**config.mk**
```make
export PLATFORM = ihp-sg13g2
export DESIGN_NAME = imem_loader
export DESIGN_NICKNAME = d
export VERILOG_FILES = /design/src/rtl/imem_loader_pkg.sv /design/src/rtl/imem_loader_word_packer.sv /design/src/rtl/imem_loader.sv
export SDC_FILE = /design/constraint.sdc
export NUM_CORES = 1
export LEC_CHECK = 0
export BUFFER_PORTS_ARGS = -buffer_cell sg13g2_buf_2
export CAP_MARGIN = 20
export CORE_MARGIN = 20
export CORE_UTILIZATION = 38
export CTS_BUF_LIST = sg13g2_buf_2 sg13g2_buf_4 sg13g2_buf_8
export CTS_CLUSTER_SIZE = 7
export DETAILED_ROUTE_END_ITERATION = 6
export PLACE_DENSITY_LB_ADDON = 0.25
export SETUP_SLACK_MARGIN = 0.05
export SKIP_LAST_GASP = 1
export SYNTH_ARGS = -nofsm -noshare
export SYNTH_HDL_FRONTEND = slang
export SYNTH_SLANG_ARGS = --single-unit
```
**constraint.sdc**
```tcl
create_clock -name clk -period 1.95 [get_ports clk]
set_input_delay 0.39 -clock clk [delete_from_list [all_inputs] [get_ports clk]]
set_output_delay 0.39 -clock clk [all_outputs]
set_load 0.05 [all_outputs]
```
**src/rtl/imem_loader_pkg.sv**
```systemverilog
// Shared types and constants for the instruction-memory boot loader.
package imem_loader_pkg;

  localparam int LEN_W      = 16;
  localparam int WORD_BYTES = 4;
  localparam int BIDX_W     = $clog2(WORD_BYTES);

  typedef enum logic [2:0] {
    IDLE   = 3'd0,
    LEN_LO = 3'd1,
    LEN_HI = 3'd2,
    DATA   = 3'd3,
    CSUM   = 3'd4,
    DONE   = 3'd5,
    ERR    = 3'd6
  } state_t;

  // States in which the loader consumes bytes from the stream.
  function automatic logic takes_bytes(input state_t s);
    return (s == LEN_LO) || (s == LEN_HI) || (s == DATA) || (s == CSUM);
  endfunction

endpackage

```
**src/rtl/imem_loader_word_packer.sv**
```systemverilog
// Assembles four bytes little-endian into a 32-bit word and pulses
// word_valid_o for one cycle after the fourth byte.
module word_packer
  import imem_loader_pkg::*;
(
  input  logic              clk,
  input  logic              reset,
  input  logic              clear_i,
  input  logic              byte_en_i,
  input  logic [7:0]        byte_i,
  output logic [BIDX_W-1:0] byte_idx_o,
  output logic [31:0]       word_o,
  output logic              word_valid_o
);

  logic [BIDX_W-1:0] cnt_q, cnt_d;
  logic [23:0]       lo_q, lo_d;
  logic [31:0]       word_q, word_d;
  logic              valid_q, valid_d;

  // Lower three bytes wait in lo_q; the fourth byte completes the word.
  always_comb begin
    cnt_d   = cnt_q;
    lo_d    = lo_q;
    word_d  = word_q;
    valid_d = 1'b0;
    if (clear_i) begin
      cnt_d = '0;
      lo_d  = '0;
    end else if (byte_en_i) begin
      case (cnt_q)
        2'd0: lo_d[7:0]   = byte_i;
        2'd1: lo_d[15:8]  = byte_i;
        2'd2: lo_d[23:16] = byte_i;
        default: begin
          word_d  = {byte_i, lo_q};
          valid_d = 1'b1;
        end
      endcase
      cnt_d = cnt_q + 1'b1;
    end
  end

  always_ff @(posedge clk) begin
    if (reset) begin
      cnt_q   <= '0;
      lo_q    <= '0;
      word_q  <= '0;
      valid_q <= 1'b0;
    end else begin
      cnt_q   <= cnt_d;
      lo_q    <= lo_d;
      word_q  <= word_d;
      valid_q <= valid_d;
    end
  end

  assign byte_idx_o   = cnt_q;
  assign word_o       = word_q;
  assign word_valid_o = valid_q;

endmodule

```
**src/rtl/imem_loader.sv**
```systemverilog
// Boot-time loader: receives a length-prefixed, XOR-checksummed byte stream,
// writes it word by word into instruction memory and releases the core on success.
module imem_loader
  import imem_loader_pkg::*;
#(
  parameter int ADDR_W    = 8,
  parameter int MAX_WORDS = (2 ** ADDR_W) / 4
) (
  input  logic              clk,
  input  logic              reset,
  input  logic              start,
  input  logic [7:0]        byte_in,
  input  logic              byte_valid,
  output logic              byte_ready,
  output logic              mem_we,
  output logic [ADDR_W-1:0] mem_addr,
  output logic [31:0]       mem_wdata,
  output logic              core_reset,
  output logic              busy,
  output logic              done,
  output logic              error,
  output logic [ADDR_W-2:0] words_loaded
);

  state_t            state_q, state_d;
  logic [LEN_W-1:0]  len_q, len_d;
  logic [7:0]        csum_q, csum_d;
  logic [ADDR_W-2:0] words_q, words_d;

  logic              accept;
  logic              pk_clear;
  logic              pk_en;
  logic [BIDX_W-1:0] pk_idx;
  logic [31:0]       pk_word;
  logic              pk_valid;
  logic [LEN_W-1:0]  len_full;
  logic              last_word;
  logic              last_byte;

  assign accept    = byte_valid && byte_ready;
  assign pk_en     = accept && (state_q == DATA);
  assign len_full  = {byte_in, len_q[7:0]};
  assign last_byte = (pk_idx == BIDX_W'(WORD_BYTES - 1));
  // words_q already counts every earlier word: their write strobes land
  // well before the next word's fourth byte arrives.
  assign last_word = ((LEN_W'(words_q) + LEN_W'(1)) == len_q);

  word_packer u_packer (
    .clk          (clk),
    .reset        (reset),
    .clear_i      (pk_clear),
    .byte_en_i    (pk_en),
    .byte_i       (byte_in),
    .byte_idx_o   (pk_idx),
    .word_o       (pk_word),
    .word_valid_o (pk_valid)
  );

  always_comb begin
    state_d  = state_q;
    len_d    = len_q;
    csum_d   = csum_q;
    words_d  = words_q;
    pk_clear = 1'b0;

    if (pk_valid && (words_q != (ADDR_W - 1)'(MAX_WORDS))) begin
      words_d = words_q + 1'b1;
    end

    case (state_q)
      IDLE, DONE, ERR: begin
        if (start) begin
          state_d  = LEN_LO;
          len_d    = '0;
          csum_d   = '0;
          words_d  = '0;
          pk_clear = 1'b1;
        end
      end
      LEN_LO: begin
        if (accept) begin
          len_d[7:0] = byte_in;
          state_d    = LEN_HI;
        end
      end
      LEN_HI: begin
        if (accept) begin
          len_d = len_full;
          if (len_full > LEN_W'(MAX_WORDS)) begin
            state_d = ERR;
          end else if (len_full == '0) begin
            state_d = CSUM;
          end else begin
            state_d = DATA;
          end
        end
      end
      DATA: begin
        if (accept) begin
          csum_d = csum_q ^ byte_in;
          if (last_byte && last_word) begin
            state_d = CSUM;
          end
        end
      end
      CSUM: begin
        if (accept) begin
          state_d = (byte_in == csum_q) ? DONE : ERR;
        end
      end
      default: state_d = IDLE;
    endcase
  end

  always_ff @(posedge clk) begin
    if (reset) begin
      state_q <= IDLE;
      len_q   <= '0;
      csum_q  <= '0;
      words_q <= '0;
    end else begin
      state_q <= state_d;
      len_q   <= len_d;
      csum_q  <= csum_d;
      words_q <= words_d;
    end
  end

  assign byte_ready   = takes_bytes(state_q);
  assign busy         = byte_ready;
  assign done         = (state_q == DONE);
  assign error        = (state_q == ERR);
  assign core_reset   = (state_q != DONE);
  assign mem_we       = pk_valid;
  assign mem_addr     = {words_q[ADDR_W-3:0], 2'b00};
  assign mem_wdata    = pk_word;
  assign words_loaded = words_q;

endmodule

```
Word-level counts from Yosys, hierarchy flattened
Cells that the tools add are included.
{ "classes": {"n_addsub": 3, "order_cmp": 1, "n_eq_ne": 19, "n_mux": 24, "n_bitwise": 5, "reduce_logical": 25} }
{ "op_table": {"columns": ["op", "n"], "rows": [
  ["16-bit two-way mux", 2],
  ["8-bit case mux with 2 select lines", 2],
  ["3-bit two-way mux", 8],
  ["8-bit two-way mux", 3],
  ["8-bit case mux with 3 select lines", 1],
  ["7-bit two-way mux", 3],
  ["8-bit by 16-bit equality test with 1-bit output", 1],
  ["16-bit by 7-bit > comparator with 1-bit output, second input constant", 1],
  ["16-bit logical NOT", 1],
  ["3-bit case mux with 5 select lines", 1],
  ["2-bit inequality test, second input constant", 5],
  ["3-bit equality test, second input constant", 3],
  ["3-bit AND reduction", 3],
  ["3-bit OR reduction", 3],
  ["7-bit by 1-bit adder with 8-bit output, second input constant", 1],
  ["8-bit equality test", 1],
  ["8-bit XOR", 1],
  ["7-bit by 1-bit adder with 7-bit output, second input constant", 1],
  ["7-bit inequality test, second input constant", 1],
  ["3-bit by 2-bit equality test with 1-bit output, second input constant", 2],
  ["2-bit AND reduction", 3],
  ["6-bit AND reduction", 1],
  ["2-bit nonzero test", 3],
  ["2-bit equality test, second input constant", 2],
  ["other kinds (14)", 24]
]} }
{ "totals": {"regBits": 93, "inputBits": 12, "out_inout_bits": 53, "elab_cells": 88} }

Longest topological paths before layout
Gate-level depths: netlist (run 1).
{ "logic_depth": {"word_depth": 8, "ltp_mapped": 10, "mapped_depth_nobuf": 7} }

Modules after synthesis
From an unflattened synthesis (run 1), not the netlist that was laid out.
{ "unflattened": {"hier_cells": 532, "hier_area_um2": 9033.5} }
{ "modules_own_cells": {"columns": ["module", "instances", "cells_each", "area_each_um2"], "rows": [
  ["word_packer", 1, 253, 5040.4],
  ["imem_loader", 1, 279, 3993.1]
]} }

Least setup slack after synthesis (run 1)
Ideal clock, no wire load.
{ "synth_path": {"path_type": "register to register", "start": "register state_q[2]", "end": "register u_packer.cnt_q[1], in the netlist u_packer.byte_idx_o[1]", "setup_time_ns": 0.128, "t_arrival_ns": 1.407, "setup_slack_ns": 0.415, "stages_incl_launch_ff": 10, "n_path_buf": 3, "period_less_slack_ns": 1.535, "path_cell_list": "dfrbpq_1 buf_2 nor2b_1 nand2_1 inv_1 o21ai_1 nand2b_1 buf_2 buf_4 a21oi_1"} }
{ "synth_lines": {"columns": ["item", "line", "source"], "rows": [
  ["start, declared", "imem_loader.sv:25", "state_t state_q, state_d;"],
  ["start signal, assigned", "imem_loader.sv:122", "state_q <= state_d;"],
  ["3-bit equality test", null, null],
  ["net done", "imem_loader.sv:20", "output logic done,"],
  ["3-bit OR reduction", "imem_loader.sv:70", "case (state_q)"],
  ["1-bit two-way mux", "imem_loader.sv:70", null],
  ["2-bit OR reduction (no line)", null, null],
  ["end signal, assigned", "imem_loader_word_packer.sv:51", "cnt_q <= cnt_d;"],
  ["end, declared", "imem_loader_word_packer.sv:16", "logic [BIDX_W-1:0] cnt_q, cnt_d;"]
]} }
The timed path passes the listed nets, and every way through them passes these cells.
A chain may end at the register's enable or synchronous reset.

Worst setup path after layout (run 1)
{ "layout_path": {"start": "register state_q[1]", "end": "output done"} }
{ "layout_between": {"elab_chain_cells": 1} }
{ "layout_rtl": {"columns": ["item", "line", "source"], "rows": [
  ["3-bit equality test", "imem_loader.sv:131", "assign done = (state_q == DONE);"],
  ["end, declared", "imem_loader.sv:20", null]
]} }
Every way passes these cells.

==> reports/summary.txt, run 1 <==
Outcome: complete, but fails checks
Violated checks: max-fanout violations
Initial DRC Count: 284
DR WL/cell: 23.61 um
Vias per cell: 5.561
Cell Pwr Density: 444.3 nW/um2
Setup Viol. Count Final: 0
GRT busiest layer: Metal2
Critical Path RT: 1560 ps
Pins over their fanout limit: 1
Final TNS setup: 0 ps
Nets: 717
Fin worst setup slack: 420.1 ps
Core area: 22360 um2
Hold depth: 2
CTS Buf Count: 17
Synth Cell Area: 8813 um2
Placed insts: 686
Die area: 36970 um2
Achievable Freq: 653.6 MHz
Hold-fix buffers, CTS: 0
H-tree Lvls: 4
Post-route ant nets: 0
Pre-CTS WS: 291.9 ps
Total GRT Usage: 0.06270
Clock root cell: buf_8
# Max-Cap Violations: 0
HP Class: flop to flop
Worst-Skew Late Latency: 230 ps
CTS tree: built
Area leader, netlist: dfrbpq_1
Crit path launch type: flop
Synth Instances: 548
Vias in the first global route: 4061
Synth top area share: 0.5170
Peak supply drop: 4.825 mV
# IOs: 65
Top FF cell, synth: dfrbpq_1
Yosys warnings: 1
Crit-path max FO: 8
Fin crit period: 1530 ps
Share of cells above drive strength 1: 0.1289
Actual slew at the worst max-slew pin: 355.2 ps
Most common cell in the netlist: nand2_1
Final Slew Violations: 0
DIE WIDTH: 192.3 um
# clock sinks: 93
Metal2 usage: 0.1578
P_leak: 798.8 nW
Synth Register Bits: 93
Metal4 usage: 0
Sequential fraction of the synthesis area: 0.5170
Vias: 3926
Die Ht: 192.3 um
Worst-path clk slew: 30 ps
Cell variety after synth: 39
Metal3 usage: 0.09947
Unrepaired setup endpoints after global routing: false
Worst Reg-to-Reg Cells: 9
GR Overflow Total: 0
I/O Buffers: 62
Antenna violations before repair: 0
Top cells by area, synth: dfrbpq_1 (52%), nand2_1 (10%), a21oi_1 (7.4%)
GP Congestion: 0.4844
Area delta synth->final: 14.62%
Inserted Diodes: 0
WP data arrival: 1140 ps
Syn Area/Cell: 16.08 um2
Post-CTS resize count: 0
Post-CTS setup buffer count: 0
First-pass GRT wire length: 26.11 mm
Site Rows: 39
Clock buffer depth: 2
Post-DP HPWL: 12.97 mm
Slew margin rel.: 0.8584
CP Class: flop to output pin
Tap cells: 0
Post-route clock period utilization: 0.7846
Initial Util: 0.3941
CP endpoint kind: output pin
Synth cell count leaders: nand2_1 (126), dfrbpq_1 (93), a21oi_1 (72)
Largest net degree at the start of global routing: 17
Hold Fails Final Rpt: 0
First-pass DRT Iterations: 5
Final cell count without fillers: 706
Clock skew: 4.800 ps
Final wirelength: 16.67 mm
Residual DRC count: 0
-- stage by stage --
step	hold WS (ps)	power [W]	cell area, um2	util
2_1_floorplan	273.3	0.003268	9488	-
3_3_place_gp	285.0	0.003383	9683	0.4331
3_5_place_dp	288.2	0.003390	9683	0.4331
4_1_cts	294.7	0.004511	10100	0.4517
5_1_grt	308.6	0.004659	10100	0.4517
6_report	292.9	0.004488	10100	0.4517
-- routing by layer --
layer | routed length [um] | up-vias
Metal2 | 9187 | 1761
Metal5 | 10 | -
Metal1 | - | 2104
Metal3 | 7283 | 57
Metal4 | 184 | 4
-- worst paths after layout --
kind | from | end | slack (ps)
setup / recovery | state_q[1] | done | 420
hold / removal | u_packer.lo_q[14] | u_packer.word_o[14] | 290
setup reg to reg | state_q[1] | u_packer.lo_q[17] | 430
hold reg to reg | u_packer.lo_q[14] | u_packer.word_o[14] | 290
-- sequential cells by signal, indices dropped and copies added (netlist names) --
register               cells
words_loaded               7
u_packer.word_o           32
u_packer.byte_idx_o        2
state_q                    3
len_q                     16
u_packer.lo_q             24
u_packer.word_valid_o      1
csum_q                     8
-- layout by cell type (no fill, tap or decap), drive strengths merged --
cell    instances
nand3b         11
nor2b           5
dfrbpq         93
and4            1
a22oi          18
nand2         127
o21ai          20
nand4          10
tiehi          93
nand3           6
tielo           2
nor2           51
or4             1
and2            5
a21o            1
or3             1
a21oi          73
a221oi          3
buf           124
inv            12
xor2            7
or2             2
and3            2
nor3            7
xnor2          17
nor4            6
mux2            3
nand2b          5
-- cells by family after synthesis --
group           synth area share
xor+xnor                 0.03953
flops                     0.5170
simple gates              0.2251
buf+inv                  0.08545
compound gates            0.1251
other cells             0.001647
mux                     0.006177
-- layout make-up --
cell class                 instances  area [um2]
tie                               95       689.5
clock buffer                      17       401.0
fill                            1371       12260
clock inverter                     3       16.33
multi-input combinational        382        3489
sequential                        93        4556
timing repair buffer             107       896.3
inverter                           9       52.62
-- where the power goes --
group / total, W / internal (W) / switching [W]
Sequential: 0.00271 / 0.00267 / 0.0000362
Combinational: 0.000666 / 0.000213 / 0.000453
Clock: 0.00112 / 0.000639 / 0.000475
-- worst max-delay path, cell delays in order, from the launching register on --
cell and delay [ps]:
dfrbpq_1 210, buf_1 150, nor2b_1 200, nand2_1 110, inv_1 80, buf_2 160
Note: power is estimated with default switching activity, not from simulation.
==> run 2, diff against run 1 <==
==> constraint.sdc (replaced) <==
create_clock -name clk -period 1.28 [get_ports clk]
set_input_delay 0.256 -clock clk [delete_from_list [all_inputs] [get_ports clk]]
set_output_delay 0.256 -clock clk [all_outputs]
set_load 0.05 [all_outputs]
==> reports/summary.txt, run 2 (same netlist as run 1, synthesis figures left out) <==
Post-route clock period utilization: 0.9660
Worst Reg-to-Reg Cells: 6
Final TNS setup: 0 ps
GR Overflow Total: 0
Min-delay src: reset
First-pass GRT wire length: 27.73 mm
Hold Fails Final Rpt: 0
WP data arrival: 1350 ps
R2r setup slk: 40 ps
Setup Viol. Count Final: 0
Tap cells: 0
GP Congestion: 0.5049
# IOs: 65
Pre-CTS WS: -80.97 ps
Peak supply drop: 14.75 mV
Vias per cell: 5.338
Largest net degree at the start of global routing: 17
CP Class: flop to flop
Clock skew: 3.704 ps
Area delta synth->final: 25.65%
Achievable Freq: 808.7 MHz
Vias in the first global route: 4358
Core area: 22360 um2
Hold endpoint: len_q[15]
Worst-path clk slew: 30 ps
Critical Path RT: 1390 ps
Antenna violations before repair: 0
Initial DRC Count: 160
Die Ht: 192.3 um
Cell Pwr Density: 675.9 nW/um2
Worst-Skew Late Latency: 230 ps
Clock buffer depth: 2
Initial Util: 0.3941
H-tree Lvls: 4
Fin worst setup slack: 43.52 ps
Total chip power: 0.007484 W
Hold-fix buffers, CTS: 0
P_leak: 747.9 nW
CTS Buf Count: 17
Inserted Diodes: 0
Hold depth: 2
Crit-path max FO: 5
Die area: 36970 um2
Share of cells above drive strength 1: 0.2060
Unrepaired setup endpoints after global routing: true
Pins over their fanout limit: 1
Nets: 772
CP endpoint kind: flop
Final wirelength: 17.63 mm
First-pass DRT Iterations: 4
Violated checks: max-fanout violations
Site Rows: 39
# clock sinks: 93
# Max-Cap Violations: 0
Vias: 4121
RR Endpoint: state_q[1]
Min Hold Slack: 219.5 ps
Post-DP HPWL: 13.71 mm
Slew margin rel.: 0.9072
R2R Path Start: words_loaded[2]
Post-route ant nets: 0
I/O Buffers: 62
Outcome: complete, but fails checks
Residual DRC count: 0
Fin crit period: 1236 ps
Total GRT Usage: 0.06587
Finished Cell Area: 11070 um2
Area post-placement: 10250 um2
HP Class: primary input to flop
DR WL/cell: 22.84 um
DIE WIDTH: 192.3 um
Commonest non-fill, non-tap cell in the layout: nand2_1
Final Slew Violations: 0
Most frequent cells in the layout: nand2_1 (124), tiehi (93), dfrbpq_1 (82)
Crit path launch type: flop
CTS tree: built
Clock root cell: buf_8
Max reg flops: 32
Actual slew at the worst max-slew pin: 232.6 ps
-- run 2: cell count changes in the layout (fill, tap and decap cells not counted), moves of 7 or more --
| cell | previous run | this run |
|---|---|---|
| buf_1 | 44 | 69 |
| buf_8 | 17 | 35 |
| buf_2 | 62 | 77 |
| dfrbpq_2 | 0 | 11 |
| buf_4 | 1 | 8 |
| dfrbpq_1 | 93 | 82 |
-- run 2: layout make-up --
cell class,count,area (um2)
inverters,9,61.69
multi-input cells,382,3544
repair buffers,162,1686
tie cells,95,689.5
fillers,1356,11290
clock buffers,28,500.8
clock inverters,3,16.33
flip-flops and latches,93,4576
-- run 2: worst max-delay path, cell delays in order, from the launching register on --
cell	delay, ps
dfrbpq_2	200
and4_2	240
a221oi_1	90
or2_2	150
o21ai_1	120
a21o_2	160
mux2_1	170
-- run 2: where the power goes --
part / internal, W / switching, W
Sequential: 0.00408 / 0.0000719
Combinational: 0.000652 / 0.000786
Clock: 0.00114 / 0.000759
Total: 0.00587 / 0.00162
-- run 2: worst max path at each step --
stage	cells past startpoint	slack, ps	to	startpoint
after global placement	8	-60	u_packer.lo_q[23]	byte_valid
final	6	40	state_q[1]	words_loaded[2]
after detailed placement	8	-80	u_packer.lo_q[21]	byte_valid
after floorplan	9	-40	state_q[1]	words_loaded[2]
after global routing	8	-30	state_q[1]	words_loaded[0]
after CTS	7	30	state_q[1]	len_q[15]
-- run 2: metal layers --
metal,part of all wire,GRT usage,up-vias,wire length (um)
Metal4,0.031,0.0007313,0,554
Metal3,0.44,0.1067,63,7738
Metal1,-,-,2244,-
Metal5,0,0,-,0
Metal2,0.53,0.1622,1814,9336
-- run 2: metrics by stage --
| stage | cells | utilization |
|---|---|---|
| finish | 772 | 0.4952 |
| global route | 772 | 0.4952 |
| CTS | 769 | 0.4899 |
| detailed placement | 732 | 0.4585 |
| global placement | 732 | 0.4585 |
| floorplan | 641 | - |
-- run 2: what timing repair did --
item,in CTS,in global routing
gates resized for setup,23,19
cloned,0,0
endpoints found under the setup margin,8,44
setup buffers,6,3
pin swaps,5,7
==> run 3, diff against run 2 <==
--- a/config.mk
+++ b/config.mk
@@ -5,7 +5,7 @@
 export SDC_FILE = /design/constraint.sdc
 export NUM_CORES = 1
 export LEC_CHECK = 0
-export BUFFER_PORTS_ARGS = -buffer_cell sg13g2_buf_2
+export BUFFER_PORTS_ARGS = -buffer_cell sg13g2_buf_4
 export CAP_MARGIN = 20
 export CORE_MARGIN = 20
 export CORE_UTILIZATION = 38
@@ -13,6 +13,7 @@
 export CTS_CLUSTER_SIZE = 7
 export DETAILED_ROUTE_END_ITERATION = 6
 export PLACE_DENSITY_LB_ADDON = 0.25
+export REMOVE_ABC_BUFFERS = 1
 export SETUP_SLACK_MARGIN = 0.05
 export SKIP_LAST_GASP = 1
 export SYNTH_ARGS = -nofsm -noshare
==> reports/summary.txt, run 3 (same netlist as run 1, synthesis figures left out) <==
Final wirelength: 17.07 mm
Inserted Diodes: 0
Setup Viol. Count Final: 2
Crit-path max FO: 5
Crit path launch type: flop
P_leak: 761.3 nW
WP data arrival: 1400 ps
Die area: 36970 um2
Largest net degree at the start of global routing: 17
Antenna violations before repair: 0
Worst-Skew Late Latency: 230 ps
Gate power share: 0.188
Internal: 0.005647 W
Vias: 4102
Vias per cell: 5.484
Violated checks: max-fanout violations, negative setup slack
Unrepaired setup endpoints after global routing: true
CP Class: flop to flop
HP Class: primary input to flop
Worst-path clk slew: 30 ps
Most frequent cells in the layout: nand2_1 (126), tiehi (93), dfrbpq_1 (88)
Max reg flops: 32
Psw: 0.001528 W
Finished Cell Area: 11000 um2
# clock sinks: 93
Post-route clock period utilization: 1.009
Post-route ant nets: 0
R2r setup slk: -10 ps
Pre-CTS WS: -50.19 ps
Fin worst setup slack: -11.75 ps
Outcome: complete, but fails checks
H-tree Lvls: 4
CTS Buf Count: 17
Cell Pwr Density: 652.0 nW/um2
Total GRT Usage: 0.06315
CP endpoint kind: flop
Post-DP HPWL: 13.14 mm
GR Overflow Total: 0
Achievable Freq: 774.1 MHz
Area post-placement: 10360 um2
Nets: 759
Peak supply drop: 10.67 mV
Seq pwr share: 0.578
Sw frac: 0.2129
Pins over their fanout limit: 1
CTS tree: built
Actual slew at the worst max-slew pin: 222.0 ps
Clock root cell: buf_8
Hold Fails Final Rpt: 0
I/O Buffers: 62
# IOs: 65
Slew margin rel.: 0.9115
Clock buffer depth: 2
DR WL/cell: 22.81 um
Initial Util: 0.3941
Final cell count without fillers: 748
Share of cells above drive strength 1: 0.1751
Area delta synth->final: 24.87%
Core area: 22360 um2
Critical Path RT: 1390 ps
Tap cells: 0
GP Congestion: 0.4939
Layout Utilization: 0.4921
Die Ht: 192.3 um
First-pass DRT Iterations: 4
First-pass GRT wire length: 26.91 mm
Placed insts: 716
# Max-Cap Violations: 0
Clock power share: 0.234
Initial DRC Count: 157
Site Rows: 39
Residual DRC count: 0
Fin crit period: 1292 ps
Final Slew Violations: 0
Commonest non-fill, non-tap cell in the layout: nand2_1
DIE WIDTH: 192.3 um
Vias in the first global route: 4236
Clock skew: 3.234 ps
run 3: cell count changes in the layout (fill, tap and decap cells not counted), moves of 3 or more:
cell      change
buf_2        -66
buf_4        +62
buf_1        -10
buf_8         -9
dfrbpq_1      +6
dfrbpq_2      -6
inv_1         +3
run 3: what timing repair did:
| action | 4_1_cts | 5_1_grt |
|---|---|---|
| pin swaps | 8 | 7 |
| setup buffers | 0 | 12 |
| hold buffers | 0 | 0 |
| setup endpoints to repair | 7 | 36 |
| gates resized for setup | 12 | 17 |
run 3: worst max-delay path, cell delays in order, from the launching register on:
cell	delay (ps)
dfrbpq_2	210
and4_2	250
nand2_2	100
nor3_1	110
or3_1	110
o21ai_1	90
a21o_2	170
mux2_1	140
run 3: final timing paths:
path / start / endpoint / depth (start not counted)
worst min-delay path: reset / u_packer.word_o[27] / 2
worst min register to register: u_packer.lo_q[3] / u_packer.word_o[3] / 2
worst max register to register: words_loaded[0] / state_q[0] / 7
worst max-delay path: words_loaded[0] / state_q[0] / 7
run 3: layout make-up:
cell class / instances / area [um2]
clock buffers: 17 / 401.0
clock inverters: 3 / 16.33
fillers: 1326 / 11360
inverters: 9 / 52.62
multi-input cells: 382 / 3524
flip-flops and latches: 93 / 4565
tie cells: 95 / 689.5
repair buffers: 149 / 1756
run 3: power groups by stage:
stage	Combinational (W)	Clock, W	Sequential, W
after CTS	0.00116	0.00172	0.00414
after global routing	0.00146	0.00182	0.00416
after global placement	0.00112	0	0.00417
after floorplan	0.000655	0	0.00418
after detailed placement	0.00114	0	0.00417
final	0.00135	0.00168	0.00415
run 3: per-stage QoR:
| step | power [W] | TNS, ps | hold slack (ps) |
|---|---|---|---|
| 2_1_floorplan | 0.004836 | -28980 | 266.5 |
| 5_1_grt | 0.007439 | -159.2 | 188.4 |
| 3_5_place_dp | 0.005317 | -627.9 | 288.0 |
| 4_1_cts | 0.007029 | 0 | 195.0 |
| 3_3_place_gp | 0.005296 | -82.19 | 283.1 |
| 6_report | 0.007175 | -13.03 | 198.7 |
run 3: metal layers:
| layer | vias up | track usage | routed length, um |
|---|---|---|---|
| Metal1 | 2205 | - | - |
| Metal2 | 1827 | 0.1610 | 9357 |
| Metal3 | 68 | 0.09862 | 7239 |
| Metal4 | 2 | 0 | 449 |
| Metal5 | - | 0 | 19 |
